[config.mk]
export PLATFORM = ihp-sg13g2
export DESIGN_NAME = param_keypad_lock
export DESIGN_NICKNAME = d
export VERILOG_FILES = /design/src/rtl/keypad_lock_pkg.sv /design/src/rtl/lock_timer.sv /design/src/rtl/param_keypad_lock.sv
export SDC_FILE = /design/constraint.sdc
export NUM_CORES = 1
export LEC_CHECK = 0
export BUFFER_PORTS_ARGS = -buffer_cell sg13g2_buf_2
export CAP_MARGIN = 20
export CORE_MARGIN = 25
export CORE_UTILIZATION = 35
export CTS_CLUSTER_DIAMETER = 80
export CTS_CLUSTER_SIZE = 5
export DETAILED_ROUTE_END_ITERATION = 12
export GPL_ROUTABILITY_DRIVEN = 0
export GPL_TIMING_DRIVEN = 0
export PLACE_DENSITY = 0.49
export SLEW_MARGIN = 10
export SYNTH_ARGS = -nofsm -noshare
export SYNTH_HDL_FRONTEND = slang
export SYNTH_SLANG_ARGS = --single-unit
[constraint.sdc]
create_clock -name clk -period 1.15 [get_ports clk]
set_input_delay 0.0575 -clock clk [delete_from_list [all_inputs] [get_ports clk]]
set_output_delay 0.0575 -clock clk [all_outputs]
set_load 0.01 [all_outputs]
[src/rtl/keypad_lock_pkg.sv]
// Shared types for the parameterised keypad lock: FSM state enum (whose values
// are also the state_out encodings) and a small sizing helper.
package keypad_lock_pkg;

    localparam int unsigned StateW = 3;

    typedef enum logic [StateW-1:0] {
        StLocked   = 3'd0,
        StEntry    = 3'd1,
        StCheck    = 3'd2,
        StUnlocked = 3'd3,
        StLockout  = 3'd4
    } lock_state_t;

    // Largest of three cycle counts; sizes the shared timer.
    function automatic int unsigned maxOf3(input int unsigned a, input int unsigned b,
                                           input int unsigned c);
        int unsigned m;
        m = (a > b) ? a : b;
        return (m > c) ? m : c;
    endfunction

endpackage

[src/rtl/lock_timer.sv]
// Loadable down-counter; done is high while the count is zero. One instance
// serves the unlock window, the entry timeout and the lockout period.
module lock_timer #(
    parameter int unsigned WIDTH = 6
) (
    input  logic             clk,
    input  logic             rst,
    input  logic             load,
    input  logic [WIDTH-1:0] loadValue,
    output logic             done
);

    logic [WIDTH-1:0] countQ;

    // Load takes priority; otherwise count down and stop at zero.
    always_ff @(posedge clk) begin
        if (rst) begin
            countQ <= '0;
        end else if (load) begin
            countQ <= loadValue;
        end else if (countQ != '0) begin
            countQ <= countQ - 1'b1;
        end
    end

    assign done = (countQ == '0);

endmodule

[src/rtl/param_keypad_lock.sv]
// Parameterised keypad door lock. Digits are compared as they arrive and any
// mismatch is remembered in a sticky flag, so the full entry is never stored.
// Optional feature: define KEYPAD_LOCKOUT_EN to enter a timed lockout after
// MAX_FAIL consecutive failures; without it fail_count just saturates.
module param_keypad_lock
    import keypad_lock_pkg::*;
#(
    parameter int unsigned                      CODE_LEN       = 4,
    parameter int unsigned                      DIGIT_W        = 4,
    parameter logic [CODE_LEN*DIGIT_W-1:0]      RESET_CODE     = 16'h1337,
    parameter int unsigned                      KEY_REQ        = 0,
    parameter int unsigned                      UNLOCK_CYCLES  = 8,
    parameter int unsigned                      ENTRY_TIMEOUT  = 32,
    parameter int unsigned                      MAX_FAIL       = 3,
    parameter int unsigned                      LOCKOUT_CYCLES = 16
) (
    input  logic                            clk,
    input  logic                            rst,
    input  logic                            digit_valid,
    input  logic [DIGIT_W-1:0]              digit,
    input  logic                            key_in,
    input  logic                            code_we,
    input  logic [$clog2(CODE_LEN)-1:0]     code_idx,
    input  logic [DIGIT_W-1:0]              code_wdata,
    output logic                            door_unlocked,
    output logic                            door_locked,
    output logic                            bad_code,
    output logic [StateW-1:0]               state_out,
    output logic [$clog2(CODE_LEN+1)-1:0]   digit_count,
    output logic [$clog2(MAX_FAIL+1)-1:0]   fail_count
);

    localparam int unsigned CntW   = $clog2(CODE_LEN + 1);
    localparam int unsigned IdxW   = $clog2(CODE_LEN);
    localparam int unsigned FailW  = $clog2(MAX_FAIL + 1);
    localparam int unsigned TimerW = $clog2(maxOf3(UNLOCK_CYCLES, ENTRY_TIMEOUT,
                                                   LOCKOUT_CYCLES) + 1);

    // Loading N-1 makes the state last N cycles, leaving on the done cycle.
    localparam logic [TimerW-1:0] UnlockLoad  = TimerW'(UNLOCK_CYCLES - 1);
    localparam logic [TimerW-1:0] EntryLoad   = TimerW'(ENTRY_TIMEOUT - 1);
    localparam logic [TimerW-1:0] LockoutLoad = TimerW'(LOCKOUT_CYCLES - 1);

    lock_state_t        stateQ, stateD;
    logic [CntW-1:0]    digitCountQ, digitCountD;
    logic [FailW-1:0]   failCountQ, failCountD, failIncr;
    logic               mismatchQ, mismatchD;
    logic               badCodeQ, badCodeD;
    logic               codeWrite;
    logic               timerLoad, timerDone;
    logic [TimerW-1:0]  timerLoadValue;
    logic [DIGIT_W-1:0] codeQ [CODE_LEN];

    lock_timer #(
        .WIDTH     (TimerW)
    ) u_timer (
        .clk       (clk),
        .rst       (rst),
        .load      (timerLoad),
        .loadValue (timerLoadValue),
        .done      (timerDone)
    );

    // State, counters and the one-cycle bad_code register.
    always_ff @(posedge clk) begin
        if (rst) begin
            stateQ      <= StLocked;
            digitCountQ <= '0;
            failCountQ  <= '0;
            mismatchQ   <= 1'b0;
            badCodeQ    <= 1'b0;
        end else begin
            stateQ      <= stateD;
            digitCountQ <= digitCountD;
            failCountQ  <= failCountD;
            mismatchQ   <= mismatchD;
            badCodeQ    <= badCodeD;
        end
    end

    // Stored code; the first digit lives in the most significant RESET_CODE slice.
    always_ff @(posedge clk) begin
        if (rst) begin
            for (int i = 0; i < CODE_LEN; i++) begin
                codeQ[i] <= RESET_CODE[(CODE_LEN-1-i)*DIGIT_W +: DIGIT_W];
            end
        end else if (codeWrite && (32'(code_idx) < CODE_LEN)) begin
            codeQ[code_idx] <= code_wdata;
        end
    end

    // Next-state, counter updates and timer control.
    always_comb begin
        stateD      = stateQ;
        digitCountD = digitCountQ;
        failCountD  = failCountQ;
        mismatchD   = mismatchQ;
        badCodeD    = 1'b0;
        codeWrite   = 1'b0;
        timerLoad   = 1'b0;
        failIncr    = (32'(failCountQ) >= MAX_FAIL) ? failCountQ : failCountQ + 1'b1;

        case (stateQ)
            StLocked: begin
                if (digit_valid) begin
                    mismatchD   = (digit != codeQ[0]);
                    digitCountD = CntW'(1);
                    timerLoad   = 1'b1;
                    stateD      = StEntry;
                end
            end
            StEntry: begin
                if (digit_valid) begin
                    mismatchD   = mismatchQ | (digit != codeQ[digitCountQ[IdxW-1:0]]);
                    digitCountD = digitCountQ + 1'b1;
                    timerLoad   = 1'b1;
                    if (32'(digitCountQ) == CODE_LEN - 1) begin
                        stateD = StCheck;
                    end
                end else if (timerDone) begin
                    // Silent abort: no bad_code, fail_count untouched.
                    digitCountD = '0;
                    mismatchD   = 1'b0;
                    stateD      = StLocked;
                end
            end
            StCheck: begin
                digitCountD = '0;
                mismatchD   = 1'b0;
                if (!mismatchQ && (key_in || (KEY_REQ == 0))) begin
                    failCountD = '0;
                    timerLoad  = 1'b1;
                    stateD     = StUnlocked;
                end else begin
                    badCodeD   = 1'b1;
                    failCountD = failIncr;
                    stateD     = StLocked;
`ifdef KEYPAD_LOCKOUT_EN
                    if (32'(failIncr) == MAX_FAIL) begin
                        timerLoad = 1'b1;
                        stateD    = StLockout;
                    end
`endif
                end
            end
            StUnlocked: begin
                // Writes are honoured on every unlocked cycle, the last one included.
                codeWrite = code_we;
                if (timerDone) begin
                    stateD = StLocked;
                end
            end
            StLockout: begin
                if (timerDone) begin
                    failCountD = '0;
                    stateD     = StLocked;
                end
            end
            default: begin
                stateD = StLocked;
            end
        endcase

        case (stateD)
            StUnlocked: timerLoadValue = UnlockLoad;
            StLockout:  timerLoadValue = LockoutLoad;
            default:    timerLoadValue = EntryLoad;
        endcase
    end

    assign door_unlocked = (stateQ == StUnlocked);
    assign door_locked   = ~door_unlocked;
    assign bad_code      = badCodeQ;
    assign state_out     = stateQ;
    assign digit_count   = digitCountQ;
    assign fail_count    = failCountQ;

endmodule

# Word level (Yosys, flattened, before mapping)
# Memories as Yosys holds them, arrays and structs flattened. A register that Yosys moved wholly into a read port is not among the register bits.
# Cells that the tools add are included.
word_totals:
  register_bits: 16
  ram_bits: 16
  word_cells: 75
  memories: 1
classes:
  add_sub_neg: 3
  magnitude_cmp: 1
  eq_ne: 13
  n_mux: 36
  bitwise_logic: 3
  n_reduce_logical: 12
memory_table:
  columns: ["name", "words", "width", "rd", "rd_clocked_by_memory_dff", "write_ports", "line_no", "rtl"]
  rows:
  - ["codeQ", 4, 4, 2, 1, 4, "param_keypad_lock.sv:52", "logic [DIGIT_W-1:0] codeQ [CODE_LEN];"]
ops:
  columns: ["cell", "count"]
  rows:
  - ["$mux W3", 7]
  - ["$mux W2", 7]
  - ["$mux W1", 13]
  - ["$eq A3 B2 Y1 const B", 4]
  - ["$mux W6", 2]
  - ["$pmux W3 S4", 1]
  - ["$pmux W5 S2", 1]
  - ["$pmux W3 S3", 1]
  - ["$ne A4 B4 Y1", 2]
  - ["$eq A3 B3 Y1 const B", 2]
  - ["$logic_not A6 Y1", 1]
  - ["$ne A3 B3 Y1 const B", 2]
  - ["$reduce_and A3 Y1", 2]
  - ["$reduce_bool A6 Y1", 1]
  - ["$reduce_or A2 Y1", 3]
  - ["$sub A6 B1 Y6 const B", 1]
  - ["$mux W4", 1]
  - ["$ne A2 B2 Y1 const B", 2]
  - ["$pmux W2 S2", 1]
  - ["$reduce_bool A2 Y1", 2]
  - ["$reduce_or A4 Y1", 1]
  - ["$add A3 B1 Y3 const B", 1]
  - ["$eq A3 B1 Y1 const B", 1]
  - ["$logic_not A3 Y1", 1]
  - ["7 further kinds", 8]

# Depth between registers and ports, before layout
# Gate-level depths: netlist (run 1).
depth:
  word_depth: 7
  depth_mapped: 7
  depth_no_buf: 6

# By module
# Synthesis (run 1) repeated with hierarchy kept, for this count alone.
hier_totals:
  cells_unflattened: 209
  hier_area_um2: 3539.7
modules_own_cells:
  columns: ["mod", "n_inst", "cells_each", "area_per_inst_um2", "seq_area_each_um2"]
  rows:
  - ["param_keypad_lock", 1, 170, 2937.4, 1371.7]
  - ["lock_timer", 1, 39, 602.3, 293.9]

# Worst setup path after synthesis (run 1)
# No wires, ideal clock.
synth_timing:
  path_type: "reg-to-reg"
  startpoint: "reg stateQ[1] (netlist: state_out[1])"
  endpoint: "mem codeQ[3][0]"
  setup_time_ns: 0.131
  t_arrival_ns: 1.001
  required_ns: 1.019
  path_slack_ns: 0.018
  stages_incl_launch_ff: 8
  path_cell_list: "dfrbpq_1 > nor2b_1 > nand2_2 > inv_2 > and4_1 > buf_2 > nand2b_1 > nand3_1"
synth_lines:
  columns: ["element", "line_no", "rtl"]
  rows:
  - ["from (decl)", "param_keypad_lock.sv:44", "lock_state_t stateQ, stateD;"]
  - ["from (signal assigned)", "param_keypad_lock.sv:67", "stateQ <= StLocked;"]
  - ["from (signal assigned)", "param_keypad_lock.sv:73", "stateQ <= stateD;"]
  - ["to (decl)", "param_keypad_lock.sv:52", null]

# Final worst setup path (run 1)
layout_timing:
  startpoint: "reg u_timer.countQ[1]"
  endpoint: "reg mismatchQ"
layout_between:
  elab_chain_len: 3
layout_rtl:
  columns: ["element", "line_no", "rtl"]
  rows:
  - ["from (decl)", "lock_timer.sv:13", "logic [WIDTH-1:0] countQ;"]
  - ["from (signal assigned)", "lock_timer.sv:20", "countQ <= loadValue;"]
  - ["from (signal assigned)", "lock_timer.sv:22", "countQ <= countQ - 1'b1;"]
  - ["$logic_not A6 Y1", "lock_timer.sv:26", "assign done = (countQ == '0);"]
  - ["$ne A3 B3 Y1 (no source line)", null, null]
  - ["$reduce_and A3 Y1 (no source line)", null, null]
  - ["to (signal assigned)", "param_keypad_lock.sv:76", "mismatchQ <= mismatchD;"]
  - ["to (decl)", "param_keypad_lock.sv:47", "logic mismatchQ, mismatchD;"]
# No other way between the ends.
# A chain may end at the register's enable or synchronous reset.

==> results of run 1 <==
-- flip-flops by register name (all words and copies together) (netlist names), named ones only --
name and count:
bad_code 1, codeQ 16, digit_count 3, fail_count 2
mismatchQ 1, state_out 3, u_timer.countQ 6
-- Yosys cell counts (2+ instances only) --
| master | number | area [µm²] |
|---|---|---|
| nor4_1 | 3 | 32.7 |
| nor4_2 | 3 | 65.3 |
| buf_2 | 2 | 18.1 |
| and4_1 | 2 | 29.0 |
| or2_1 | 2 | 18.1 |
| nand2_1 | 24 | 174 |
| xnor2_1 | 4 | 58.1 |
| xor2_1 | 8 | 116 |
| and2_1 | 4 | 36.3 |
| a21o_1 | 2 | 25.4 |
| nor2_1 | 7 | 50.8 |
| o21ai_1 | 13 | 118 |
| buf_1 | 2 | 14.5 |
| nand2b_1 | 11 | 99.8 |
| inv_1 | 9 | 49.0 |
| nand3_1 | 8 | 72.6 |
| a22oi_1 | 2 | 21.7 |
| nor2b_1 | 3 | 27.2 |
| buf_4 | 3 | 43.5 |
| dfrbpq_1 | 34 | 1670 |
| mux4_1 | 4 | 152 |
| a21oi_1 | 25 | 227 |
| nor3_1 | 10 | 90.7 |
-- worst paths after layout --
check | startpoint | end | slack, ns | depth (start not counted)
worst min register to register | codeQ[1][3]$_SDFFCE_PN0P_ | codeQ[1][3]$_SDFFCE_PN0P_ | 0.30 | 2
worst max-delay path | u_timer.countQ[1]$_SDFFE_PP0P_ | mismatchQ$_SDFFE_PP0P_ | 0.04 | 6
worst max register to register | u_timer.countQ[1]$_SDFFE_PP0P_ | mismatchQ$_SDFFE_PP0P_ | 0.04 | 6
worst min-delay path | code_wdata[2] | codeQ[0][2]$_SDFFCE_PN0P_ | 0.02 | 3
-- worst max-delay path: stages, from the launching register on --
cell	delay, ns
dfrbpq_2	0.20
or4_2	0.27
or3_1	0.14
buf_4	0.09
o21ai_1	0.10
nand3_1	0.11
nor3_2	0.07
-- area by class of cell --
cell class | instances | area (µm²) | area share [%]
buffer | 7 | 96.2 | 2.21
clock inverter | 6 | 32.7 | 0.751
sequential | 34 | 1670 | 38.4
tie | 34 | 247 | 5.67
multi-input combinational | 143 | 1600 | 36.8
timing repair buffer | 46 | 513 | 11.8
clock buffer | 9 | 131 | 3.00
inverter | 10 | 58.1 | 1.33
-- metrics by stage --
stage          total power [mW]  utilization (%)
6_report                   2.41             47.5
5_1_grt                    2.52             47.5
4_1_cts                    2.42             45.0
3_5_place_dp               1.79             41.7
3_3_place_gp               1.79             41.3
2_1_floorplan              1.73                -
-- layout by cell type, fill, tap and decap left out, drive strengths merged --
cell and instances:
buf 59, or2 3, dfrbpq 34, nor2 7, a21o 2, a22oi 2
mux4 4, or3 1, tiehi 34, nand3b 1, nor4 6, nor3 11
nand2b 11, and3 1, nand3 8, nand2 25, dlygate4sd3 3, and4 2
nor2b 3, and2 4, inv 16, xnor2 4, or4 1, xor2 8
a21oi 26, o21ai 13
-- routing by layer --
metal	up-vias	part of all wire, %	wire, µm
Metal1	861	-	-
Metal2	704	54	3610
Metal3	26	44	2930
Metal4	0	2.1	142
Metal5	-	0	0
-- where the power goes --
| part | total (mW) | switching [mW] | internal [mW] |
|---|---|---|---|
| registers | 1.61 | 0.0206 | 1.59 |
| logic | 0.191 | 0.101 | 0.0898 |
| clock network | 0.607 | 0.305 | 0.302 |
-- timing repair --
item	CTS	global route
cloned	0	0
hold endpoints to repair	1	2
pin swaps	6	12
endpoints found under the setup margin	25	27
resized for setup	6	24
setup buffers	6	8
hold buffers	1	2
-- logic make-up after synthesis --
group,Yosys count
AND/OR/NAND/NOR,84
multiplexers,4
XOR/XNOR,12
other,1
AO/OA/AOI/OAI,43
buffers and inverters,17
flip-flops,34
==> impl_metrics.toml, run 1 <==
[final_layout]
instances_no_fill = 289
fill_cells = 576
finish.instance_area_um2 = 4350
final_nets = 300
drive_gt1_share_pct = 25.6
antenna_cells = 0
area_growth_pct = 30.8

[power_and_ir_drop]
vdd_drop_max_mv = 6.42
p_per_area_nw_per_um2 = 554
cellLeakagePower_nw = 316

[worst_setup_path]
cp-start-kind = "register"
crit_required_ns = 1.25
arrival_ns = 1.21
critPathKind = "reg -> reg"
worstPathMaxFanout = 6
end_kind = "register"

[die]
num_rows = 25
start_util_pct = 36.3
die_x_um = 148
die_h_um = 148
tap_cells = 0
die_area_um2 = 21800
io_pins = 26
core-area_um2 = 9160

[grt]
grt_pass1_vias = 1595
metal3_usage_pct = 7.00
use_metal2_pct = 11.2
grt-ovfl-total = 0
antenna_found_initial = 0
grt_max_degree = 9
track_usage_pct = 4.42
top_usage_layer = "Metal2"
grt_pass1_wl_um = 10200
grtUsagemetal4_pct = 0

[clocking]
cts_buffers = 9
clock_latency_ns = 0.23
root_buffer = "buf_4"
cts_sinks = 34
cts_buffer_depth = 2
cts-htree-levels = 3
cts_tree = "built"
path_clk_slew_ns = 0.04

[sta]
rsz0062_at_grt = "true"
hold_viol = 0
setup_viol = 0
fin_crit_sh_pct = 96.4
clock.fmax_mhz = 902
setup_ws_ns = 0.0415
totalNegativeSetupSlack_ns = 0
finClkSkew_ns = 0.00541
worst_slew_pin_slew_ns = 0.259
min_period_ns = 1.11
whs_ns = 0.0216
fanout_violations = 0
drv_slew = 0
slew_headroom_pct = 89.7

[yosys]
yosys.area_share.simple_pct = 23.7
syn_area_um2 = 3330
synth.yosys.seq_area_share_pct = 50.1
ys_seq_elements = 34
synth_cell_types = 33
synth-xor-area-share_pct = 5.23
avgSynthCellArea_um2 = 17.1
synth-compound-area-share_pct = 12.2
syn_inst = 195
synth.mux.area_fraction_pct = 4.58
yosys_most_used_dff = "dfrbpq_1"
synth_comb_area_leader = "simple AND/OR/NAND/NOR gates"
ys_warn_count = 1

[job]
maxCapViolCount = 0

[detailed_routing]
drc = 0
routed_wl_um = 6690
drtIter0Drc = 91
ant_nets = 0
vias = 1591
route.detailed.wl_per_inst_um = 23.1
dr.pass1.iters = 4
viasPerCell = 5.51

[placed_design]
placed_area_um2 = 3820
hpwl_um = 4940
dp_slack_ns = -0.235
post-place-cells = 257
port_buffers = 24

[run_status]
status = "complete, no violations"

[min_path]
min_path_type = "in -> reg"
Note: power is estimated with default switching activity, not from simulation.
==> inputs of run 2 (changes only) <==
- SYNTH_HIERARCHICAL: unset -> 1
==> run 2 against run 1 <==
The run now ends with negative setup slack unresolved; cell count increased by 11%; flip-flop and latch count unchanged; utilization increased by 0.18 points; synthesized area increased by 6.4%; combinational power increased by 37%; sequential share of layout area decreased by 2.6 points; count of clock-buffer cells in the layout unchanged; via count increased by 5.9%; critical path type unchanged; largest cell class is now multi-input gates; largest power group unchanged.
==> impl_metrics.toml, run 2 <==
[die]
core-area_um2 = 9810
start_util_pct = 36.1
num_rows = 26
tap_cells = 0
die_area_um2 = 22700
die_x_um = 151
die_h_um = 151
io_pins = 26

[placed_design]
post-place-cells = 275
hpwl_um = 4810
port_buffers = 24
placed_area_um2 = 4070

[min_path]
min_path_type = "in -> reg"
hold_start = "code_wdata[3]"

[yosys]
synth_area_leaders = "dfrbpq_1 47%, o21ai_1 4.6%, a21oi_1 4.4%, nor2_1 3.7%, mux2_1 3.6%"
avgSynthCellArea_um2 = 16.9
synth_cell_types = 36
yosysMostFrequentCell = "dfrbpq_1"
yosys_most_used_dff = "dfrbpq_1"
yosysTopAreaCellShare_pct = 47.1
synth.yosys.seq_area_share_pct = 47.1
ys_seq_elements = 34
synth_common_cells = "34 x dfrbpq_1, 18 x nor2_1, 18 x o21ai_1"
ys_warn_count = 4
syn_inst = 209
synth_top_area_cell = "dfrbpq_1"
syn_area_um2 = 3540

[worst_setup_path]
worstPathMaxFanout = 5
crit_family = "simple AND/OR/NAND/NOR gates"
slowest_stage = "or4_1"
critical_path.cell_chain = "or4_1 > or3_1 > inv_4 > a21oi_2 > nor2_2 > o21ai_1 > o21ai_1 > a21oi_1"
cp-start-kind = "register"
critPathLaunch = "u_timer/countQ[0]$_SDFFE_PP0P_"
arrival_ns = 1.41
r2r_start = "u_timer/countQ[0]$_SDFFE_PP0P_"
critPathKind = "reg -> reg"
path_common_cell = "o21ai_1"
crit_required_ns = 1.26
crit_buf_inv = 1
end_kind = "register"
cpPeakStageDelay_ns = 0.24

[detailed_routing]
vias = 1685
viasPerCell = 5.27
route.detailed.wl_per_inst_um = 21.5
dr.pass1.iters = 4
routed_wl_um = 6870
ant_nets = 0
drc = 0
drtIter0Drc = 131

[power_and_ir_drop]
p_seq_share_pct = 64.8
p_sw_mw = 0.468
vdd_drop_max_mv = 3.88
p_comb_share_pct = 10.5
p_per_area_nw_per_um2 = 534
clkPwrFrac_pct = 24.7
sw_frac_of_total_pct = 18.7
p_int_mw = 2.03
cellLeakagePower_nw = 343

[sta]
fanout_violations = 0
worst_slew_pin_slew_ns = 0.249
fin_crit_sh_pct = 114
drv_slew = 0
totalNegativeSetupSlack_ns = -1.36
finClkSkew_ns = 0.00329
hold_viol = 0
setup_ws_ns = -0.156
min_period_ns = 1.31
whs_ns = 0.0262
slew_headroom_pct = 90.1
clock.fmax_mhz = 766
setup_viol = 12
rsz0062_at_grt = "true"

[final_layout]
regArea_um2 = 1670
instances_no_fill = 320
largest_register_ffs = 16
area_growth_pct = 32.1
reg_top3 = "codeQ (16), u_timer/countQ (6)"
final_common_cell = "tiehi"
regMostFlops = "codeQ"
fill_cells = 604
utilization_pct = 47.7
antenna_cells = 0
finish.instance_area_um2 = 4680
final_nets = 331
layout_common_cells = "37 x tiehi, 29 x buf_1, 29 x dfrbpq_1, 26 x buf_2, 18 x o21ai_1"
multi_input_area_um2 = 1760
drive_gt1_share_pct = 25.6

[grt]
metal3_usage_pct = 6.44
grt_max_degree = 9
grt-ovfl-total = 0
grt_pass1_vias = 1694
use_metal2_pct = 11.0
grt_pass1_wl_um = 10300
antenna_found_initial = 0
grtUsagemetal4_pct = 0
track_usage_pct = 4.22
top_usage_layer = "Metal2"

[clocking]
clock_latency_ns = 0.23
cts-htree-levels = 3
cts_buffer_depth = 2
path_clk_slew_ns = 0.04
cts_buffers = 9
cts_sinks = 34
root_buffer = "buf_4"
cts_tree = "built"

[job]
maxCapViolCount = 0

[run_status]
status = "finished with violations"
violations = "negative setup slack"
==> run 2: cell count changes after synthesis, sizes merged, moves of 5 or more <==
cell,delta
nor2,+11
mux2,+7
nor2b,+12
nand3,-5
o21ai,+5
nand2,-8
a21oi,-9
==> run 2: path summary, 6_finish.rpt <==
check                              end  slack (ns)  cells past startpoint
max                           register       -0.16                      8
min          codeQ[2][3]$_SDFFCE_PN0P_        0.03                      3
max reg2reg                   register       -0.16                      8
min reg2reg  codeQ[2][2]$_SDFFCE_PN0P_        0.31                      2
==> run 2: kinds of logic after synthesis <==
logic type	after synthesis	share of synthesized area, %
muxes	10	6.82
DFF	34	47.1
buffers and inverters	18	5.84
xor gates and xnor gates	11	4.51
and+or+nand+nor	91	23.8
AOI/OAI and AO/OA	42	11.3
other	3	0.615
==> run 2: final cells by class <==
class                      count  area share (%)
buffer                         6            1.67
clock buffer                   9            2.79
clock inverter                 6           0.698
inverter                       9            1.20
multi-input combinational    154            37.5
sequential                    34            35.8
tie                           38            5.90
timing repair buffer          64            14.4
==> run 2: stage by stage <==
step / power [mW] / setup WS, ns
6_report: 2.50 / -0.156
4_1_cts: 2.50 / -0.120
5_1_grt: 2.61 / -0.246
2_1_floorplan: 1.77 / -0.0771
3_3_place_gp: 1.84 / -0.275
3_5_place_dp: 1.84 / -0.294
==> run 2: worst min-delay path, stage by stage <==
cell and delay [ns]:
buf_2 0.09, nand2_2 0.04, o21ai_1 0.04
==> run 2: what timing repair did <==
action,4_1_cts,5_1_grt
endpoints found under the setup margin,32,30
gates resized for setup,20,24
pin swaps,11,23
hold endpoints to repair,8,0
hold buffers,3,0
setup buffers,22,12
==> run 2: power by group through the flow <==
stage / Combinational, mW / Sequential [mW] / Clock [mW]
after floorplan: 0.141 / 1.63 / 0
after global placement: 0.201 / 1.64 / 0
after detailed placement: 0.205 / 1.64 / 0
after CTS: 0.243 / 1.61 / 0.646
after global routing: 0.290 / 1.62 / 0.697
final: 0.262 / 1.62 / 0.618
==> run 2: routing by layer <==
layer | vias up | routed length, µm
Metal1 | 927 | -
Metal2 | 728 | 3810
Metal3 | 30 | 2930
Metal4 | 0 | 132
Metal5 | - | 0
==> inputs of run 3 (changes only) <==
- ABC_AREA: unset -> 1
==> run 3 against run 2 <==
The flow now finishes without violations; via count shrank 1.0%; global-route usage is 0.070 points higher; fmax rose by 16%; sequential share of layout area rose by 2.3 points; flip-flop and latch count did not move.
==> impl_metrics.toml, run 3 <==
[final_layout]
layout_common_cells = "41 x nand2_1, 37 x tiehi, 31 x inv_1, 28 x dfrbpq_1, 25 x buf_2"
regMostFlops = "codeQ"
area_growth_pct = 27.5
drive_gt1_share_pct = 26.8
antenna_cells = 0
reg_top3 = "codeQ (16), u_timer/countQ (6)"
final_nets = 350
finish.instance_area_um2 = 4400
instances_no_fill = 339
final_common_cell = "nand2_1"
fill_cells = 604
largest_register_ffs = 16

[power_and_ir_drop]
vdd_drop_max_mv = 8.56
cellLeakagePower_nw = 321
p_per_area_nw_per_um2 = 608
p_total_mw = 2.68

[yosys]
yosysMostFrequentCell = "nand2_1"
synth.yosys.seq_area_share_pct = 48.2
yosys_most_used_dff = "dfrbpq_1"
syn_area_um2 = 3450
synth_common_cells = "53 x nand2_1, 34 x dfrbpq_1, 33 x inv_1"
yosysTopAreaCellShare_pct = 48.2
synth_top_area_cell = "dfrbpq_1"
synth_area_leaders = "dfrbpq_1 48%, nand2_1 11%, a21oi_1 5.3%, inv_1 5.2%, o21ai_1 4.7%"
synth_cell_types = 29
avgSynthCellArea_um2 = 14.2
ys_warn_count = 4
syn_inst = 244
ys_seq_elements = 34

[detailed_routing]
metal2_length_um = 3620
dr_wl_metal3_um = 3020
top_layer = "Metal4"
ant_nets = 0
drtIter0Drc = 118
routed_wl_um = 6670
vias = 1668
route.metal4.wl_um = 27
route.detailed.wl_per_inst_um = 19.7
drc = 0
dr.pass1.iters = 4
viasPerCell = 4.92

[placed_design]
dp_slack_ns = -0.241
hpwl_um = 5120
post-place-cells = 306
placed_area_um2 = 3950
port_buffers = 24

[sta]
rsz0062_at_grt = "true"
totalNegativeSetupSlack_ns = 0
clock.fmax_mhz = 890
setup_ws_ns = 0.0267
finClkSkew_ns = 0.00718
min_period_ns = 1.12
drv_slew = 0
hold_viol = 0
setup_viol = 0
fanout_violations = 0
fin_crit_sh_pct = 97.7
slew_headroom_pct = 92.6
worst_slew_pin_slew_ns = 0.187

[worst_setup_path]
worstPathMaxFanout = 5
r2r_start = "u_timer/countQ[0]$_SDFFE_PP0P_"
cp-start-kind = "register"
critPathKind = "reg -> reg"
arrival_ns = 1.23
reg2reg_depth = 9
reg2reg_slack_ns = 0.03
end_kind = "register"
crit_required_ns = 1.26
regToRegEndpoint = "u_timer/countQ[4]$_SDFFE_PP0P_"

[grt]
grt_pass1_vias = 1756
antenna_found_initial = 0
grt-ovfl-total = 0
grt_max_degree = 9
track_usage_pct = 4.29
grt_pass1_wl_um = 10300

[min_path]
min_path_type = "in -> reg"
min_to = "u_timer/countQ[2]$_SDFFE_PP0P_"
hold_start = "rst"
hold_path_depth = 2

[die]
num_rows = 25
start_util_pct = 37.0
core-area_um2 = 9340
io_pins = 26
die_x_um = 149
die_area_um2 = 22300
die_h_um = 149
tap_cells = 0

[run_status]
status = "complete, no violations"

[clocking]
cts-htree-levels = 3
cts_buffer_depth = 2
cts_tree = "built"
clock_latency_ns = 0.23
root_buffer = "buf_4"
cts_buffers = 9
path_clk_slew_ns = 0.04
cts_sinks = 34

[job]
maxCapViolCount = 0
## run 3: cell count changes in the layout (fill, tap and decap cells not counted), moves of 6 or more
cell and delta:
inv_1 +18, nor2b_1 -11, nand2_1 +32, a21oi_1 +6
nand3_1 +11, nand2b_1 -10, nand2_2 +7, inv_2 +9
buf_1 -10, buf_8 -7
## run 3: metrics by stage
step / utilization, % / hold slack, ns
2_1_floorplan: - / 0.116
3_3_place_gp: 42.0 / 0.255
3_5_place_dp: 42.2 / 0.252
4_1_cts: 44.8 / 0.00406
5_1_grt: 47.1 / 0.00521
6_report: 47.1 / 0.00928
## run 3: final cells by class
cell class              count  area, µm²  area share [%]
repair buffers             47        428            9.73
clock inverters             6       32.7           0.742
flip-flops and latches     34       1680            38.1
inverters                  40        263            5.98
plain buffers               1       14.5           0.330
multi-input cells         164       1580            35.9
clock buffers               9        131            2.97
tie cells                  38        276            6.27
## run 3: cells by family (layout without fill, tap and decap cells)
kind of cell           after synthesis  count (layout)  synth area share (%)
AO/OA/AOI/OAI                       43              43                  11.7
buffers and inverters               43             103                  7.78
flip-flops                          34              34                  48.2
XOR/XNOR                             8               8                  3.36
AND/OR/NAND/NOR                    111             111                  27.2
multiplexers                         2               2                  1.05
other                                3              38                 0.631
## run 3: how the worst max path moves through the flow
stage	startpoint	endpoint	slack, ns	depth (start not counted)
after floorplan	state_out[0]$_SDFF_PP0_	u_timer/countQ[3]$_SDFFE_PP0P_	0.01	12
after global placement	state_out[0]$_SDFF_PP0_	u_timer/countQ[1]$_SDFFE_PP0P_	-0.22	11
after detailed placement	state_out[0]$_SDFF_PP0_	u_timer/countQ[1]$_SDFFE_PP0P_	-0.24	12
after CTS	state_out[1]$_SDFF_PP0_	u_timer/countQ[1]$_SDFFE_PP0P_	0.02	11
after global routing	state_out[0]$_SDFF_PP0_	codeQ[2][1]$_SDFFCE_PN1P_	-0.05	8
final	u_timer/countQ[0]$_SDFFE_PP0P_	u_timer/countQ[4]$_SDFFE_PP0P_	0.03	9
## run 3: worst max-delay path, stage by stage (launching register included)
cell      delay [ns]
dfrbpq_2        0.19
nor2_2          0.07
nand4_1         0.14
nor2_2          0.18
o21ai_1         0.16
a21oi_2         0.09
nand2_2         0.06
inv_2           0.03
a21oi_2         0.03
nor2_1          0.05
## run 3: report_power, final
| part | internal [mW] | total [mW] | switching (mW) |
|---|---|---|---|
| combinational | 0.164 | 0.404 | 0.239 |
| sequential | 1.64 | 1.67 | 0.0298 |
| clock | 0.302 | 0.605 | 0.303 |
| total | 2.10 | 2.68 | 0.572 |
## run 3: what timing repair did
| item | 4_1_cts | 5_1_grt |
|---|---|---|
| hold buffers | 0 | 1 |
| setup endpoints to repair | 15 | 28 |
| endpoints found under the hold margin | 0 | 1 |
| cloned | 0 | 0 |
| pin swaps | 6 | 19 |
| setup buffers | 6 | 13 |
| gates resized for setup | 10 | 33 |
## run 3: routing by layer
metal,global-route usage [%],vias up
Metal5,0,-
Metal4,0,0
Metal3,7.18,7
Metal2,10.3,704
Metal1,-,957
